--- src/rtl/ual_result_acc_if.sv ---
// Handshake/bus bundle between the UAL result producer, the result
// accumulator FIFO and its consumer. The producer/consumer side uses the
// master modport; the accumulator block uses the slave modport.
interface ual_result_acc_if #(
    parameter int DEPTH = 4,
    parameter int ACC_W = 12
);
    localparam int CW = $clog2(DEPTH) + 1;

    // producer side
    logic             in_valid;
    logic             in_ready;
    logic             op;
    logic [4:0]       sum;
    logic [7:0]       mult;
    logic             clear;
    // consumer side
    logic             out_valid;
    logic             out_ready;
    logic [7:0]       out_data;
    logic             out_op;
    // status
    logic [ACC_W-1:0] acc;
    logic             acc_sat;
    logic [CW-1:0]    count;

    modport master (
        output in_valid, op, sum, mult, clear, out_ready,
        input  in_ready, out_valid, out_data, out_op, acc, acc_sat, count
    );

    modport slave (
        input  in_valid, op, sum, mult, clear, out_ready,
        output in_ready, out_valid, out_data, out_op, acc, acc_sat, count
    );
endinterface

--- src/rtl/ual_result_acc.sv ---
// UAL result capture stage: valid/ready input into a DEPTH-entry FIFO,
// valid/ready output to a slower sink, plus a saturating running total
// of every accepted result with a sticky saturation flag.
module ual_result_acc #(
    parameter int DEPTH = 4,
    parameter int ACC_W = 12
) (
    input  logic              clk,
    input  logic              rst_n,
    ual_result_acc_if.slave   bus
);
    localparam int AW = $clog2(DEPTH);
    localparam int CW = AW + 1;
    localparam logic [ACC_W-1:0] ACC_MAX = {ACC_W{1'b1}};

    typedef struct packed {
        logic       op;
        logic [7:0] data;
    } entry_t;

    entry_t [DEPTH-1:0] mem_q;
    logic   [AW-1:0]    wr_ptr_q, rd_ptr_q;
    logic   [CW-1:0]    count_q, count_d;
    logic   [ACC_W-1:0] acc_q, acc_d;
    logic               sat_q, sat_d;

    logic               push, pop;
    logic [7:0]         res;
    logic [ACC_W-1:0]   acc_base;
    logic [ACC_W:0]     acc_sum;
    entry_t             head;

    // Ready depends only on registered occupancy: a full FIFO refuses even
    // when a pop happens in the same cycle.
    assign bus.in_ready  = (count_q != CW'(DEPTH));
    assign bus.out_valid = (count_q != '0);
    assign push          = bus.in_valid && bus.in_ready;
    assign pop           = bus.out_valid && bus.out_ready;

    assign res  = bus.op ? {3'b000, bus.sum} : bus.mult;
    assign head = bus.out_valid ? mem_q[rd_ptr_q] : '0;

    assign bus.out_data = head.data;
    assign bus.out_op   = head.op;
    assign bus.count    = count_q;
    assign bus.acc      = acc_q;
    assign bus.acc_sat  = sat_q;

    // Occupancy tracks push/pop; simultaneous push and pop leaves it unchanged.
    always_comb begin
        count_d = count_q;
        case ({push, pop})
            2'b10:   count_d = count_q + CW'(1);
            2'b01:   count_d = count_q - CW'(1);
            default: count_d = count_q;
        endcase
    end

    // Clear is applied before the add, so clear+push starts the total at res.
    always_comb begin
        acc_base = bus.clear ? '0 : acc_q;
        acc_sum  = {1'b0, acc_base} + (ACC_W+1)'(res);
        acc_d    = acc_base;
        sat_d    = bus.clear ? 1'b0 : sat_q;
        if (push) begin
            if (acc_sum > {1'b0, ACC_MAX}) begin
                acc_d = ACC_MAX;
                sat_d = 1'b1;
            end else begin
                acc_d = acc_sum[ACC_W-1:0];
            end
        end
    end

    // FIFO storage and pointers; pointers wrap naturally since DEPTH is 2^AW.
    always_ff @(posedge clk or negedge rst_n) begin
        if (!rst_n) begin
            mem_q    <= '0;
            wr_ptr_q <= '0;
            rd_ptr_q <= '0;
            count_q  <= '0;
        end else begin
            if (push) begin
                mem_q[wr_ptr_q] <= '{op: bus.op, data: res};
                wr_ptr_q        <= wr_ptr_q + AW'(1);
            end
            if (pop) begin
                rd_ptr_q <= rd_ptr_q + AW'(1);
            end
            count_q <= count_d;
        end
    end

    // Running total and sticky saturation flag.
    always_ff @(posedge clk or negedge rst_n) begin
        if (!rst_n) begin
            acc_q <= '0;
            sat_q <= 1'b0;
        end else begin
            acc_q <= acc_d;
            sat_q <= sat_d;
        end
    end
endmodule
--- src/flat_wrapper.sv ---
// flat-port wrapper written by rule: the top's interface ports become plain ports
module ual_result_acc_flat 
#(
    parameter int DEPTH = 4,
    parameter int ACC_W = 12
)
  (clk, rst_n, bus_in_valid, bus_op, bus_sum, bus_mult, bus_clear, bus_out_ready, bus_in_ready, bus_out_valid, bus_out_data, bus_out_op, bus_acc, bus_acc_sat, bus_count);
  ual_result_acc_if #(.DEPTH(DEPTH), .ACC_W(ACC_W)) bus_i ();
  input  logic clk;
  input  logic rst_n;
  input wire logic [$bits(bus_i.in_valid)-1:0] bus_in_valid;
  input wire logic [$bits(bus_i.op)-1:0] bus_op;
  input wire logic [$bits(bus_i.sum)-1:0] bus_sum;
  input wire logic [$bits(bus_i.mult)-1:0] bus_mult;
  input wire logic [$bits(bus_i.clear)-1:0] bus_clear;
  input wire logic [$bits(bus_i.out_ready)-1:0] bus_out_ready;
  output wire logic [$bits(bus_i.in_ready)-1:0] bus_in_ready;
  output wire logic [$bits(bus_i.out_valid)-1:0] bus_out_valid;
  output wire logic [$bits(bus_i.out_data)-1:0] bus_out_data;
  output wire logic [$bits(bus_i.out_op)-1:0] bus_out_op;
  output wire logic [$bits(bus_i.acc)-1:0] bus_acc;
  output wire logic [$bits(bus_i.acc_sat)-1:0] bus_acc_sat;
  output wire logic [$bits(bus_i.count)-1:0] bus_count;
  assign bus_i.in_valid = bus_in_valid;
  assign bus_i.op = bus_op;
  assign bus_i.sum = bus_sum;
  assign bus_i.mult = bus_mult;
  assign bus_i.clear = bus_clear;
  assign bus_i.out_ready = bus_out_ready;
  assign bus_in_ready = bus_i.in_ready;
  assign bus_out_valid = bus_i.out_valid;
  assign bus_out_data = bus_i.out_data;
  assign bus_out_op = bus_i.out_op;
  assign bus_acc = bus_i.acc;
  assign bus_acc_sat = bus_i.acc_sat;
  assign bus_count = bus_i.count;
  ual_result_acc #(.DEPTH(DEPTH), .ACC_W(ACC_W)) u_core (.clk(clk), .rst_n(rst_n), .bus(bus_i));
endmodule
--- config.mk ---
export PLATFORM = ihp-sg13g2
export DESIGN_NAME = ual_result_acc_flat
export DESIGN_NICKNAME = d
export VERILOG_FILES = /design/src/rtl/ual_result_acc_if.sv /design/src/rtl/ual_result_acc.sv /design/src/flat_wrapper.sv
export SDC_FILE = /design/constraint.sdc
export NUM_CORES = 1
export LEC_CHECK = 0
export BUFFER_PORTS_ARGS = -buffer_cell sg13g2_buf_1
export CORE_MARGIN = 20
export CORE_UTILIZATION = 51
export CTS_BUF_LIST = sg13g2_buf_4 sg13g2_buf_8
export CTS_CLUSTER_SIZE = 5
export DETAILED_ROUTE_END_ITERATION = 10
export HOLD_SLACK_MARGIN = 0.08
export PLACE_DENSITY = 0.77
export SETUP_SLACK_MARGIN = 0.3
export SLEW_MARGIN = 20
export SYNTH_ARGS = -nofsm -noshare
export SYNTH_HDL_FRONTEND = slang
export SYNTH_SLANG_ARGS = --single-unit
--- constraint.sdc ---
create_clock -name clk -period 3.9 [get_ports clk]
set_input_delay 0.975 -clock clk [delete_from_list [all_inputs] [get_ports clk]]
set_output_delay 0.975 -clock clk [all_outputs]
set_load 0.01 [all_outputs]
# [Word-level counts from Yosys, hierarchy flattened]
# Index checks and enable logic that the tools add are counted.
[word_totals] regBits=56 elab_cells=44
[op_classes] addsub=5 order_cmp=4 eq_ne=3 n_mux=14 reduce_logical=5
[op_table] op="bitwise mux 36 bit" n=1
[op_table] op="2-to-1 mux 12 bit" n=3
[op_table] op="2-to-1 mux 9 bit" n=3
[op_table] op="binary-select mux 9 bit (select 2 bit)" n=1
[op_table] op="demux 9 bit (select 2 bit)" n=1
[op_table] op="adder 12 x 8 -> 13 bit" n=1
[op_table] op="> comparator 13 x 12 -> 1 bit, second input constant" n=1
[op_table] op="2-to-1 mux 8 bit" n=1
[op_table] op="less-than comparator 2 x 3 -> 1 bit, second input constant" n=2
[op_table] op="one-hot mux 3 bit (2 select lines)" n=1
[op_table] op="adder 2 x 1 -> 2 bit, second input constant" n=2
[op_table] op="adder 3 x 1 -> 3 bit, second input constant" n=1
[op_table] op="logical AND 1 bit" n=3
[op_table] op="2-to-1 mux 1 bit" n=3
[op_table] op="inequality test 3 bit, second input constant" n=1
[op_table] op="nonzero test 3 bit" n=1
[op_table] op="subtractor 3 x 1 -> 3 bit, second input constant" n=1
[op_table] op="equality test 2 x 1 -> 1 bit, second input constant" n=1
[op_table] op="equality test 2 bit, second input constant" n=1
[op_table] op="greater-or-equal comparator 2 x 1 -> 1 bit, second input constant" n=1
[op_table] op="nonzero test 2 bit" n=1

# [Logic depth before layout (Yosys ltp)]
# Gate-level depths: netlist of run 1.
[depth] word_depth=5 depth_mapped=10

# [Worst setup path after synthesis of run 1]
# No wires, ideal clock.
[synth_timing] path_type="input port to flip-flop" from="input port bus_op" to="register u_core.acc_q[9], in the netlist u_core.bus.acc[9]" t_arrival_ns=2.251 required_ns=3.775 slack_ns=1.524 stages=10 path_buffers=2 path_cell_list="buf_16 mux2_2 a22oi_1 a21o_1 buf_8 a221oi_1 o21ai_1 nand3_1 a221oi_1 o21ai_1"
[synth_between] elab_chain_len=5
[synth_rtl] item="start: declaration" line="flat_wrapper.sv:12" rtl="input wire logic [$bits(bus_i.op)-1:0] bus_op;"
[synth_rtl] item="2-to-1 mux 8 bit *" line="ual_result_acc.sv:40" rtl="assign res = bus.op ? {3'b000, bus.sum} : bus.mult;"
[synth_rtl] item="adder 12 x 8 -> 13 bit *" line="ual_result_acc.sv:62" rtl="acc_sum = {1'b0, acc_base} + (ACC_W+1)'(res);"
[synth_rtl] item="> comparator 13 x 12 -> 1 bit" line="ual_result_acc.sv:66" rtl="if (acc_sum > {1'b0, ACC_MAX}) begin"
[synth_rtl] item="2-to-1 mux 12 bit *" line="ual_result_acc.sv:66"
[synth_rtl] item="2-to-1 mux 12 bit *" line="ual_result_acc.sv:65" rtl="if (push) begin"
[synth_rtl] item="via u_core.acc_d[9]" line="ual_result_acc.sv:24" rtl="logic [ACC_W-1:0] acc_q, acc_d;"
[synth_rtl] item="end signal: assignment" line="ual_result_acc.sv:97" rtl="acc_q <= '0;"
[synth_rtl] item="end signal: assignment" line="ual_result_acc.sv:100" rtl="acc_q <= acc_d;"
[synth_rtl] item="end: declaration" line="ual_result_acc.sv:24"
# Mark *: on every way through the listed nets, which the timed path passes. The rest lies on a longest branch.
# A chain may end at the register's enable or synchronous reset.

# [Final worst setup path of run 1]
# Ends and elaborated chain as after synthesis.

==> flow_metrics.env, run 1 <==
export IMPL_outcome="finished, final reports clean"
export IMPL_detailedRoute_firstPassIterationCount=4
export IMPL_ant_nets=0
export IMPL_cts_root_to_sink_buffers=2
export IMPL_crit_path_end="u_core.bus.acc[9]$_DFF_PN0_"
export IMPL_area_growth_pct=7.34
export IMPL_synth_warning_count=1
export IMPL_crit_required_ps=4020
export IMPL_instances_no_fill=432
export IMPL_reg2reg_from="u_core.bus.acc[0]$_DFF_PN0_"
export IMPL_grt_max_degree=9
export IMPL_synth_area_per_cell_um2=16.6
export IMPL_timing_fmax_mhz=358
export IMPL_crit_path_max_fanout=8
export IMPL_cts_repair_resize_count=0
export IMPL_initial_core_util=0.530
export IMPL_clk_pin_slew_worst_paths_ps=60
export IMPL_rows=28
export IMPL_die_height_um=150
export IMPL_htree_levels=3
export IMPL_vias_in_the_first_global_route=2945
export IMPL_routed_wirelength_um=11500
export IMPL_cpPeakStageDelay_ps=260
export IMPL_finClkSkew_ps=10.8
export IMPL_quantity_of_hold_fixing_buffers_added_after_cts=0
export IMPL_gp_congestion=0.500
export IMPL_tightest_pin_transition_ps=455
export IMPL_ir_drop_mv=1.82
export IMPL_max_cap_violations=0
export IMPL_io_pin_count=46
export IMPL_number_of_antenna_violations_at_the_first_check_in_global_routing=0
export IMPL_netlist_cell_type_count=32
export IMPL_setup_tns_ps=0
export IMPL_setup_repair_after_global_routing_missed_its_margin="false"
export IMPL_gr_total_overflow=0
export IMPL_final_period_util=0.716
export IMPL_coreArea_um2=11600
export IMPL_taps=0
export IMPL_drt_wirelength_per_cell_um=26.6
export IMPL_startpoint="bus_op"
export IMPL_crit_path_top_delay_cell="sg13g2_nand3_1"
export IMPL_crit_family="compound AO/OA/AOI/OAI gates"
export IMPL_dpl_cell_count=423
export IMPL_route_detailed_vias_per_inst=6.63
export IMPL_timing_reg2reg_worst_path_depth=8
export IMPL_power_leakage_nw=346
export IMPL_worst_slew_margin_rel=0.819
export IMPL_min_path_type="flop to flop"
export IMPL_detailroute_via_count=2866
export IMPL_report_final_setup_viol=0
export IMPL_timing_max_transition_violations_final=0
export IMPL_critical_path_depth=10
export IMPL_worst_r2r_setup_slack_ps=2050
export IMPL_crit_reg2reg_capture="u_core.bus.acc[6]$_DFF_PN0_"
export IMPL_dieArea_um2=22400
export IMPL_overall_power_of_the_completed_layout_mw=2.03
export IMPL_worstSkewPairLatency_ps=230
export IMPL_dieWidth_um=150
export IMPL_worstSetupEndpointType="flop"
export IMPL_fanout_violations=0
export IMPL_timing_critical_path_arrival_ps=2910
export IMPL_seq_area_frac_synth=0.447
export IMPL_post_route_drc=0
export IMPL_clockRootBuffer="sg13g2_buf_4"
export IMPL_hold_worst_slack_ps=288
export IMPL_cts_buffers=9
export IMPL_category_of_the_critical_setup_timing_path="input port to flop"
export IMPL_ratio_of_total_power_to_cell_area_nw_per_um2=308
export IMPL_utilization=0.568
export IMPL_cts_tree="done"
export IMPL_gr_usage_all_layers=0.0707
export IMPL_final_fill_count=616
export IMPL_yosys_most_used_dff="sg13g2_dfrbpq_1"
export IMPL_num_antenna_cells=0
export IMPL_first_pass_grt_wire_length_um=18400
export IMPL_postCtsSetupRepairBufs=0
export IMPL_netlist_area_um2=6130
export IMPL_clock_sinks=56
export IMPL_worstSetupStartpointType="input port"
export IMPL_crit_path_cell_trace="buf_1 -> buf_1 -> mux2_2 -> a22oi_1 -> a21o_1 -> a221oi_1 -> o21ai_1 -> nand3_1 -> a221oi_1 -> o21ai_1"
export IMPL_timing_final_crit_period_ps=2790
export IMPL_number_of_nets_in_the_final_layout=453
export IMPL_timing_hold_violations_final=0
export IMPL_hpwl_um=8970
export IMPL_postSynthRegisterBits=56
export IMPL_mappedNetlistNets=388
export IMPL_synthesis_instances=369
export IMPL_critical_path_n_buffers_inverters=2
export IMPL_post_route_cells_drive_above_1_share=0.0301
export IMPL_number_of_drc_markers_after_the_initial_detailed_route_iteration=200
export IMPL_port_buffers=45
-- registers in the layout (all words and copies together), names as in the netlist --
name	cells
u_core.bus.acc	12
u_core.bus.acc_sat	1
u_core.bus.count	3
u_core.wr_ptr_q	2
u_core.mem_q	36
u_core.rd_ptr_q	2
-- cell type report --
cell class,instances,area [µm²],share of cell area
inverter,7,38.1,0.00579
clock buffer,9,131,0.0198
timing repair buffer,76,552,0.0838
sequential,56,2740,0.417
multi-input combinational,284,3120,0.474
-- cells by family (layout without fill, tap and decap cells) --
| logic type | after synthesis | count (layout) | synth area share |
|---|---|---|---|
| AO/OA/AOI/OAI | 79 | 79 | 0.132 |
| flip-flops | 56 | 56 | 0.447 |
| XOR/XNOR | 10 | 10 | 0.0237 |
| buffers and inverters | 29 | 92 | 0.0441 |
| AND/OR/NAND/NOR | 165 | 165 | 0.235 |
| multiplexers | 30 | 30 | 0.118 |
-- placed cells by master, fill, tap and decap left out, types with 3 or more instances in the layout --
cell type        count
sg13g2_inv_1         7
sg13g2_mux2_1       20
sg13g2_a21o_1        6
sg13g2_o21ai_1      43
sg13g2_a21oi_1      14
sg13g2_a22oi_1       4
sg13g2_dfrbpq_1     56
sg13g2_nor2b_1      22
sg13g2_buf_1        76
sg13g2_buf_4         9
sg13g2_xnor2_1      10
sg13g2_and2_1       12
sg13g2_mux4_1        9
sg13g2_and3_1        4
sg13g2_nand2_1      50
sg13g2_nor4_1        7
sg13g2_a221oi_1     10
sg13g2_nand2b_1      9
sg13g2_nor3_1       15
sg13g2_nand3_1       7
sg13g2_or2_1         5
sg13g2_nand4_1       5
sg13g2_and4_1        3
sg13g2_nor2_1       21
-- routing by layer --
layer / vias up / global-route usage / wire length (µm)
Metal5: - / 0 / 0
Metal3: 52 / 0.113 / 5230
Metal4: 0 / 0.000628 / 227
Metal1: 1494 / - / -
Metal2: 1320 / 0.177 / 6030
-- where the power goes --
group	internal [mW]	switching, mW
Sequential	1.08	0.103
Clock	0.0854	0.122
Combinational	0.339	0.298
-- Yosys cell counts, types with 2 or more instances --
cell type         n  share of area
sg13g2_or2_1      5         0.0074
sg13g2_nand2_1   50          0.059
sg13g2_a22oi_1    4         0.0071
sg13g2_and2_1    12          0.018
sg13g2_nand3b_1   2         0.0041
sg13g2_a21oi_2    2         0.0047
sg13g2_nand4_1    5         0.0089
sg13g2_xnor2_1   10          0.024
sg13g2_buf_8      2         0.0077
sg13g2_inv_1      7         0.0062
sg13g2_a21oi_1   14          0.021
sg13g2_mux4_1     9          0.056
sg13g2_a221oi_1  10          0.024
sg13g2_nand2b_1   9          0.013
sg13g2_nor2b_1   22          0.033
sg13g2_dfrbpq_1  56           0.45
sg13g2_mux2_1    20          0.059
sg13g2_and4_1     3         0.0071
sg13g2_nor3_1    15          0.022
sg13g2_nor2_1    21          0.025
sg13g2_buf_1     18          0.021
sg13g2_and3_1     4         0.0083
sg13g2_o21ai_1   43          0.064
sg13g2_a21o_1     6          0.012
sg13g2_nand3_1    7          0.010
sg13g2_nor4_1     7          0.012
-- stage by stage --
step / setup WS (ps) / instance area [µm²]
floorplan: 1520 / 6130
global placement: 1040 / 6450
detailed placement: 910 / 6450
CTS: 1150 / 6580
global route: 980 / 6580
finish: 1110 / 6580
-- worst min path at each step --
| stage | startpoint | end | slack [ps] | cells past startpoint |
|---|---|---|---|---|
| after floorplan | u_core.mem_q[10]$_DFFE_PN0P_ | u_core.mem_q[10]$_DFFE_PN0P_ | 260 | 2 |
| after detailed placement | u_core.mem_q[10]$_DFFE_PN0P_ | u_core.mem_q[10]$_DFFE_PN0P_ | 280 | 2 |
| after global placement | u_core.mem_q[34]$_DFFE_PN0P_ | u_core.mem_q[34]$_DFFE_PN0P_ | 270 | 2 |
| after CTS | u_core.mem_q[33]$_DFFE_PN0P_ | u_core.mem_q[33]$_DFFE_PN0P_ | 290 | 2 |
| after global routing | u_core.mem_q[27]$_DFFE_PN0P_ | u_core.mem_q[27]$_DFFE_PN0P_ | 310 | 2 |
| final | u_core.mem_q[33]$_DFFE_PN0P_ | u_core.mem_q[33]$_DFFE_PN0P_ | 290 | 2 |
-- worst reg2reg max path: stages, from the launching register on --
cell and delay [ps]:
sg13g2_dfrbpq_1 250, sg13g2_and4_1 200, sg13g2_a221oi_1 60, sg13g2_a21o_1 220
sg13g2_a221oi_1 270, sg13g2_nand2_2 110, sg13g2_o21ai_1 380, sg13g2_nor4_1 140
sg13g2_a221oi_1 100
Power figures use the tool's default switching activity.
==> run 2: changes to the inputs <==
--- a/config.mk
+++ b/config.mk
@@ -12,7 +12,7 @@
 export CTS_CLUSTER_SIZE = 5
 export DETAILED_ROUTE_END_ITERATION = 10
 export HOLD_SLACK_MARGIN = 0.08
-export PLACE_DENSITY = 0.77
+export PLACE_DENSITY = 0.8
 export SETUP_SLACK_MARGIN = 0.3
 export SLEW_MARGIN = 20
 export SYNTH_ARGS = -nofsm -noshare
==> constraint.sdc (replaced) <==
create_clock -name clk -period 2.4 [get_ports clk]
set_input_delay 0.6 -clock clk [delete_from_list [all_inputs] [get_ports clk]]
set_output_delay 0.6 -clock clk [all_outputs]
set_load 0.01 [all_outputs]
==> flow_metrics.env, run 2 (synthesized netlist as in run 1, its figures left out) <==
export IMPL_number_of_antenna_violations_at_the_first_check_in_global_routing=0
export IMPL_number_of_nets_in_the_final_layout=469
export IMPL_crit_required_ps=2530
export IMPL_hold_worst_slack_ps=286
export IMPL_worstSkewPairLatency_ps=240
export IMPL_quantity_of_hold_fixing_buffers_added_after_cts=0
export IMPL_worst_slew_margin_rel=0.824
export IMPL_gp_congestion=0.508
export IMPL_finClkSkew_ps=7.28
export IMPL_report_final_setup_viol=0
export IMPL_final_period_util=0.855
export IMPL_die_height_um=150
export IMPL_cts_root_to_sink_buffers=2
export IMPL_timing_critical_path_arrival_ps=2180
export IMPL_taps=0
export IMPL_num_antenna_cells=0
export IMPL_top_register="u_core.mem_q"
export IMPL_power_leakage_nw=337
export IMPL_routed_wirelength_um=11600
export IMPL_dieArea_um2=22400
export IMPL_setup_tns_ps=0
export IMPL_clock_sinks=56
export IMPL_dieWidth_um=150
export IMPL_max_cap_violations=0
export IMPL_ratio_of_total_power_to_cell_area_nw_per_um2=490
export IMPL_ant_nets=0
export IMPL_cts_buffers=9
export IMPL_crit_path_max_fanout=7
export IMPL_timing_reg2reg_worst_path_depth=9
export IMPL_min_delay_path_depth=2
export IMPL_fanout_violations=0
export IMPL_detailroute_via_count=2987
export IMPL_tightest_pin_transition_ps=440
export IMPL_drt_wirelength_per_cell_um=25.9
export IMPL_grt_max_degree=9
export IMPL_metal3_wirelength_um=5260
export IMPL_clk_pin_slew_worst_paths_ps=50
export IMPL_cts_tree="done"
export IMPL_timing_hold_violations_final=0
export IMPL_category_of_the_critical_setup_timing_path="input port to flop"
export IMPL_post_route_cells_drive_above_1_share=0.0491
export IMPL_overall_power_of_the_completed_layout_mw=3.30
export IMPL_timing_max_transition_violations_final=0
export IMPL_ir_drop_mv=5.05
export IMPL_worstSetupEndpointType="flop"
export IMPL_timing_fmax_mhz=487
export IMPL_largest_reg_flops=36
export IMPL_wl_metal2_um=5890
export IMPL_detailedRoute_firstPassIterationCount=4
export IMPL_vias_in_the_first_global_route=2897
export IMPL_htree_levels=3
export IMPL_metal4_wirelength_um=458
export IMPL_clockRootBuffer="sg13g2_buf_4"
export IMPL_outcome="finished, final reports clean"
export IMPL_post_route_drc=0
export IMPL_gr_usage_all_layers=0.0716
export IMPL_first_pass_grt_wire_length_um=18200
export IMPL_hpwl_um=9390
export IMPL_initial_core_util=0.530
export IMPL_rows=28
export IMPL_layout_commonest_cell="sg13g2_buf_1"
export IMPL_gr_total_overflow=0
export IMPL_number_of_drc_markers_after_the_initial_detailed_route_iteration=167
export IMPL_area_growth_pct=9.85
export IMPL_io_pin_count=46
export IMPL_coreArea_um2=11600
export IMPL_min_path_type="flop to flop"
export IMPL_final_cell_mix="sg13g2_buf_1 (87), sg13g2_dfrbpq_1 (56), sg13g2_nand2_1 (50)"
export IMPL_worstSetupStartpointType="input port"
export IMPL_setup_repair_after_global_routing_missed_its_margin="false"
export IMPL_timing_final_crit_period_ps=2050
export IMPL_port_buffers=45
export IMPL_route_detailed_vias_per_inst=6.67
-- run 2: cell count changes in the layout (fill, tap and decap cells not counted) --
cell,delta
sg13g2_a21o_1,-1
sg13g2_a21o_2,+1
sg13g2_a21oi_1,-1
sg13g2_a21oi_2,+1
sg13g2_buf_1,+11
sg13g2_buf_2,+3
sg13g2_buf_4,+2
sg13g2_nand2b_1,-2
sg13g2_nand2b_2,+2
-- run 2: final cells by class --
class | instances | area (µm²)
fillers | 610 | 4840
multi-input cells | 284 | 3140
flip-flops and latches | 56 | 2740
repair buffers | 92 | 688
clock buffers | 9 | 131
inverters | 7 | 38.1
-- run 2: per-stage QoR --
stage / cell area (µm²) / worst slack (ps) / instances / util
3_5_place_dp: 6560 / 23.1 / 436 / 0.566
3_3_place_gp: 6560 / 90.7 / 436 / 0.566
4_1_cts: 6700 / 334 / 446 / 0.579
2_1_floorplan: 6130 / 399 / 369 / -
5_1_grt: 6740 / 292 / 448 / 0.582
6_report: 6740 / 348 / 448 / 0.582
-- run 2: path summary, 6_finish.rpt --
kind                                                 to                         start  slack (ps)
min                        u_core.mem_q[33]$_DFFE_PN0P_  u_core.mem_q[33]$_DFFE_PN0P_         290
max                        u_core.bus.acc[10]$_DFF_PN0_                        bus_op         350
max reg2reg                u_core.bus.acc[10]$_DFF_PN0_   u_core.bus.acc[0]$_DFF_PN0_         680
min in group asynchronous   u_core.bus.acc[0]$_DFF_PN0_                         rst_n         680
max in group asynchronous  u_core.mem_q[35]$_DFFE_PN0P_                         rst_n        1180
min reg2reg                u_core.mem_q[33]$_DFFE_PN0P_  u_core.mem_q[33]$_DFFE_PN0P_         290
-- run 2: per-layer routing --
metal / global-route usage / vias to the layer above / part of all wire
Metal4: 0 / 0 / 0.039
Metal5: 0 / - / 0
Metal2: 0.178 / 1379 / 0.51
Metal1: - / 1527 / -
Metal3: 0.116 / 81 / 0.45
-- run 2: report_power, final --
part	switching, mW	internal (mW)	total (mW)
Combinational	0.471	0.558	1.03
Clock	0.186	0.138	0.325
Sequential	0.189	1.76	1.95
-- run 2: critical path, stage by stage --
cell and delay (ps):
sg13g2_buf_1 100, sg13g2_buf_4 140, sg13g2_mux2_1 130, sg13g2_a22oi_1 110
sg13g2_a21o_2 200, sg13g2_a221oi_1 270, sg13g2_buf_1 130, sg13g2_and2_1 120
sg13g2_nor4_1 60, sg13g2_nor3_1 130, sg13g2_mux2_1 180
-- run 2: what timing repair did --
| item | CTS | global route |
|---|---|---|
| pin swaps | 1 | 3 |
| setup buffers | 1 | 2 |
| endpoints found under the setup margin | 2 | 11 |
| resized for setup | 0 | 5 |
==> run 3: changes to the inputs <==
--- a/config.mk
+++ b/config.mk
@@ -12,7 +12,7 @@
 export CTS_CLUSTER_SIZE = 5
 export DETAILED_ROUTE_END_ITERATION = 10
 export HOLD_SLACK_MARGIN = 0.08
-export PLACE_DENSITY = 0.8
+export PLACE_DENSITY = 0.77
 export SETUP_SLACK_MARGIN = 0.3
 export SLEW_MARGIN = 20
 export SYNTH_ARGS = -nofsm -noshare
==> constraint.sdc (replaced) <==
create_clock -name clk -period 2 [get_ports clk]
set_input_delay 0.5 -clock clk [delete_from_list [all_inputs] [get_ports clk]]
set_output_delay 0.5 -clock clk [all_outputs]
set_load 0.01 [all_outputs]
==> flow_metrics.env, run 3 (synthesized netlist as in run 1, its figures left out) <==
export IMPL_ratio_of_total_power_to_cell_area_nw_per_um2=563
export IMPL_largest_reg_flops=36
export IMPL_detailedPlace_worstSlack_ps=-137
export IMPL_dieArea_um2=22400
export IMPL_top_register="u_core.mem_q"
export IMPL_worst_slew_margin_rel=0.892
export IMPL_timing_final_crit_period_ps=1810
export IMPL_number_of_nets_in_the_final_layout=501
export IMPL_tightest_pin_transition_ps=270
export IMPL_setup_repair_after_global_routing_missed_its_margin="true"
export IMPL_hold_start="u_core.mem_q[25]$_DFFE_PN0P_"
export IMPL_timing_max_transition_violations_final=0
export IMPL_finClkSkew_ps=5.59
export IMPL_worstSkewPairLatency_ps=230
export IMPL_crit_path_max_fanout=5
export IMPL_post_route_worst_setup_slack_ps=185
export IMPL_taps=0
export IMPL_vias_in_the_first_global_route=3121
export IMPL_cts_root_to_sink_buffers=2
export IMPL_cts_buffers=9
export IMPL_die_height_um=150
export IMPL_dieWidth_um=150
export IMPL_initial_core_util=0.530
export IMPL_critPathMostFrequentCell="sg13g2_a221oi_1"
export IMPL_num_antenna_cells=0
export IMPL_metal3_wirelength_um=5370
export IMPL_clockRootBuffer="sg13g2_buf_4"
export IMPL_gp_congestion=0.507
export IMPL_seq_power_share=0.574
export IMPL_crit_required_ps=2090
export IMPL_gr_usage_all_layers=0.0770
export IMPL_detailedRoute_firstPassIterationCount=4
export IMPL_post_route_drc=0
export IMPL_min_delay_path_depth=2
export IMPL_post_route_cells_drive_above_1_share=0.108
export IMPL_grt_max_degree=9
export IMPL_port_buffers=45
export IMPL_detailroute_via_count=3159
export IMPL_clock_sinks=56
export IMPL_hpwl_um=9720
export IMPL_crit_path_cell_trace="buf_16 -> mux2_1 -> a221oi_1 -> a21o_1 -> a221oi_1 -> o21ai_1 -> buf_1 -> nand4_1 -> and3_1 -> a221oi_1"
export IMPL_first_pass_grt_wire_length_um=19600
export IMPL_htree_levels=3
export IMPL_area_growth_pct=17.0
export IMPL_power_share_combinational=0.328
export IMPL_ir_drop_mv=4.04
export IMPL_internal_power_mw=2.99
export IMPL_timing_critical_path_arrival_ps=1900
export IMPL_cpPeakStageDelay_ps=210
export IMPL_routed_wirelength_um=12600
export IMPL_clk_pin_slew_worst_paths_ps=50
export IMPL_report_final_setup_viol=0
export IMPL_fanout_violations=0
export IMPL_number_of_drc_markers_after_the_initial_detailed_route_iteration=236
export IMPL_wl_metal2_um=6590
export IMPL_crit_path_top_delay_cell="sg13g2_a21o_1"
export IMPL_final_cell_mix="sg13g2_buf_1 (107), sg13g2_dfrbpq_1 (56), sg13g2_nand2_1 (49)"
export IMPL_number_of_antenna_violations_at_the_first_check_in_global_routing=0
export IMPL_worstSetupEndpointType="flop"
export IMPL_cts_tree="done"
export IMPL_max_cap_violations=0
export IMPL_startpoint="bus_op"
export IMPL_power_leakage_nw=313
export IMPL_timing_hold_violations_final=0
export IMPL_timing_reg2reg_worst_path_depth=9
export IMPL_reg2reg_from="u_core.bus.acc[0]$_DFF_PN0_"
export IMPL_worstSetupStartpointType="input port"
export IMPL_category_of_the_critical_setup_timing_path="input port to flop"
export IMPL_outcome="finished, final reports clean"
export IMPL_min_path_type="flop to flop"
export IMPL_p_clk_frac=0.098
export IMPL_quantity_of_hold_fixing_buffers_added_after_cts=0
export IMPL_layout_commonest_cell="sg13g2_buf_1"
export IMPL_timing_fmax_mhz=551
export IMPL_hold_worst_slack_ps=288
export IMPL_overall_power_of_the_completed_layout_mw=4.04
export IMPL_io_pin_count=46
export IMPL_final_period_util=0.907
export IMPL_ant_nets=0
export IMPL_total_switching_power_mw=1.05
export IMPL_coreArea_um2=11600
export IMPL_gr_total_overflow=0
export IMPL_metal4_wirelength_um=651
export IMPL_sw_frac_of_total=0.259
export IMPL_rows=28
export IMPL_route_detailed_vias_per_inst=6.58
export IMPL_drt_wirelength_per_cell_um=26.3
==> run 3: cell types whose count changed in the layout (fill, tap and decap cells not counted), moves of 2 or more <==
cell / delta
sg13g2_nor3_2: +6
sg13g2_nor4_2: +5
sg13g2_mux2_2: +2
sg13g2_mux2_1: -2
sg13g2_nor2b_1: -2
sg13g2_buf_1: +20
sg13g2_nor2b_2: +2
sg13g2_nor3_1: -6
sg13g2_nor4_1: -5
sg13g2_buf_2: +8
sg13g2_buf_8: +2
==> run 3: layer usage <==
metal | up-vias | part of all wire | GRT usage
Metal1 | 1594 | - | -
Metal3 | 118 | 0.43 | 0.119
Metal5 | - | 0 | 0
Metal4 | 2 | 0.052 | 0
Metal2 | 1445 | 0.52 | 0.199
==> run 3: cell type report <==
type | count | area (µm²)
Fill cell | 613 | 4400
Inverter | 7 | 38.1
Multi-Input combinational cell | 284 | 3260
Clock buffer | 9 | 131
Timing Repair Buffer | 124 | 1010
Sequential cell | 56 | 2740
==> run 3: per-stage QoR <==
stage	TNS (ps)	area [µm²]	utilization	cells
floorplan	0	6160	-	369
global placement	-208	6760	0.584	458
detailed placement	-1130	6760	0.584	458
CTS	0	7080	0.611	474
global route	0	7180	0.620	480
finish	0	7180	0.620	480
==> run 3: power groups by stage <==
stage	clock network (mW)	registers, mW	logic (mW)
6_report	0.397	2.32	1.32
5_1_grt	0.440	2.35	1.45
4_1_cts	0.404	2.32	1.31
3_5_place_dp	0	2.34	1.28
3_3_place_gp	0	2.32	1.25
2_1_floorplan	0	2.27	0.964
==> run 3: final timing paths <==
path / slack [ps] / endpoint
setup / recovery: 190 / u_core.bus.acc[8]$_DFF_PN0_
setup reg to reg: 280 / u_core.bus.acc[8]$_DFF_PN0_
max in group asynchronous: 960 / u_core.mem_q[14]$_DFFE_PN0P_
min in group asynchronous: 560 / u_core.bus.acc[6]$_DFF_PN0_
hold / removal: 290 / u_core.mem_q[25]$_DFFE_PN0P_
hold reg to reg: 290 / u_core.mem_q[25]$_DFFE_PN0P_
==> run 3: repair_timing <==
item / in CTS / in global routing
setup buffers: 7 / 6
setup endpoints to repair: 16 / 23
endpoints found under the hold margin: 0 / 0
pin swaps: 17 / 8
resized for setup: 18 / 12
==> run 3: worst max-delay path: cells and delay by family <==
family,cells,cell delay [ps]
compound gates,5,770
buf+inv,2,170
mux,1,160
simple gates,2,290
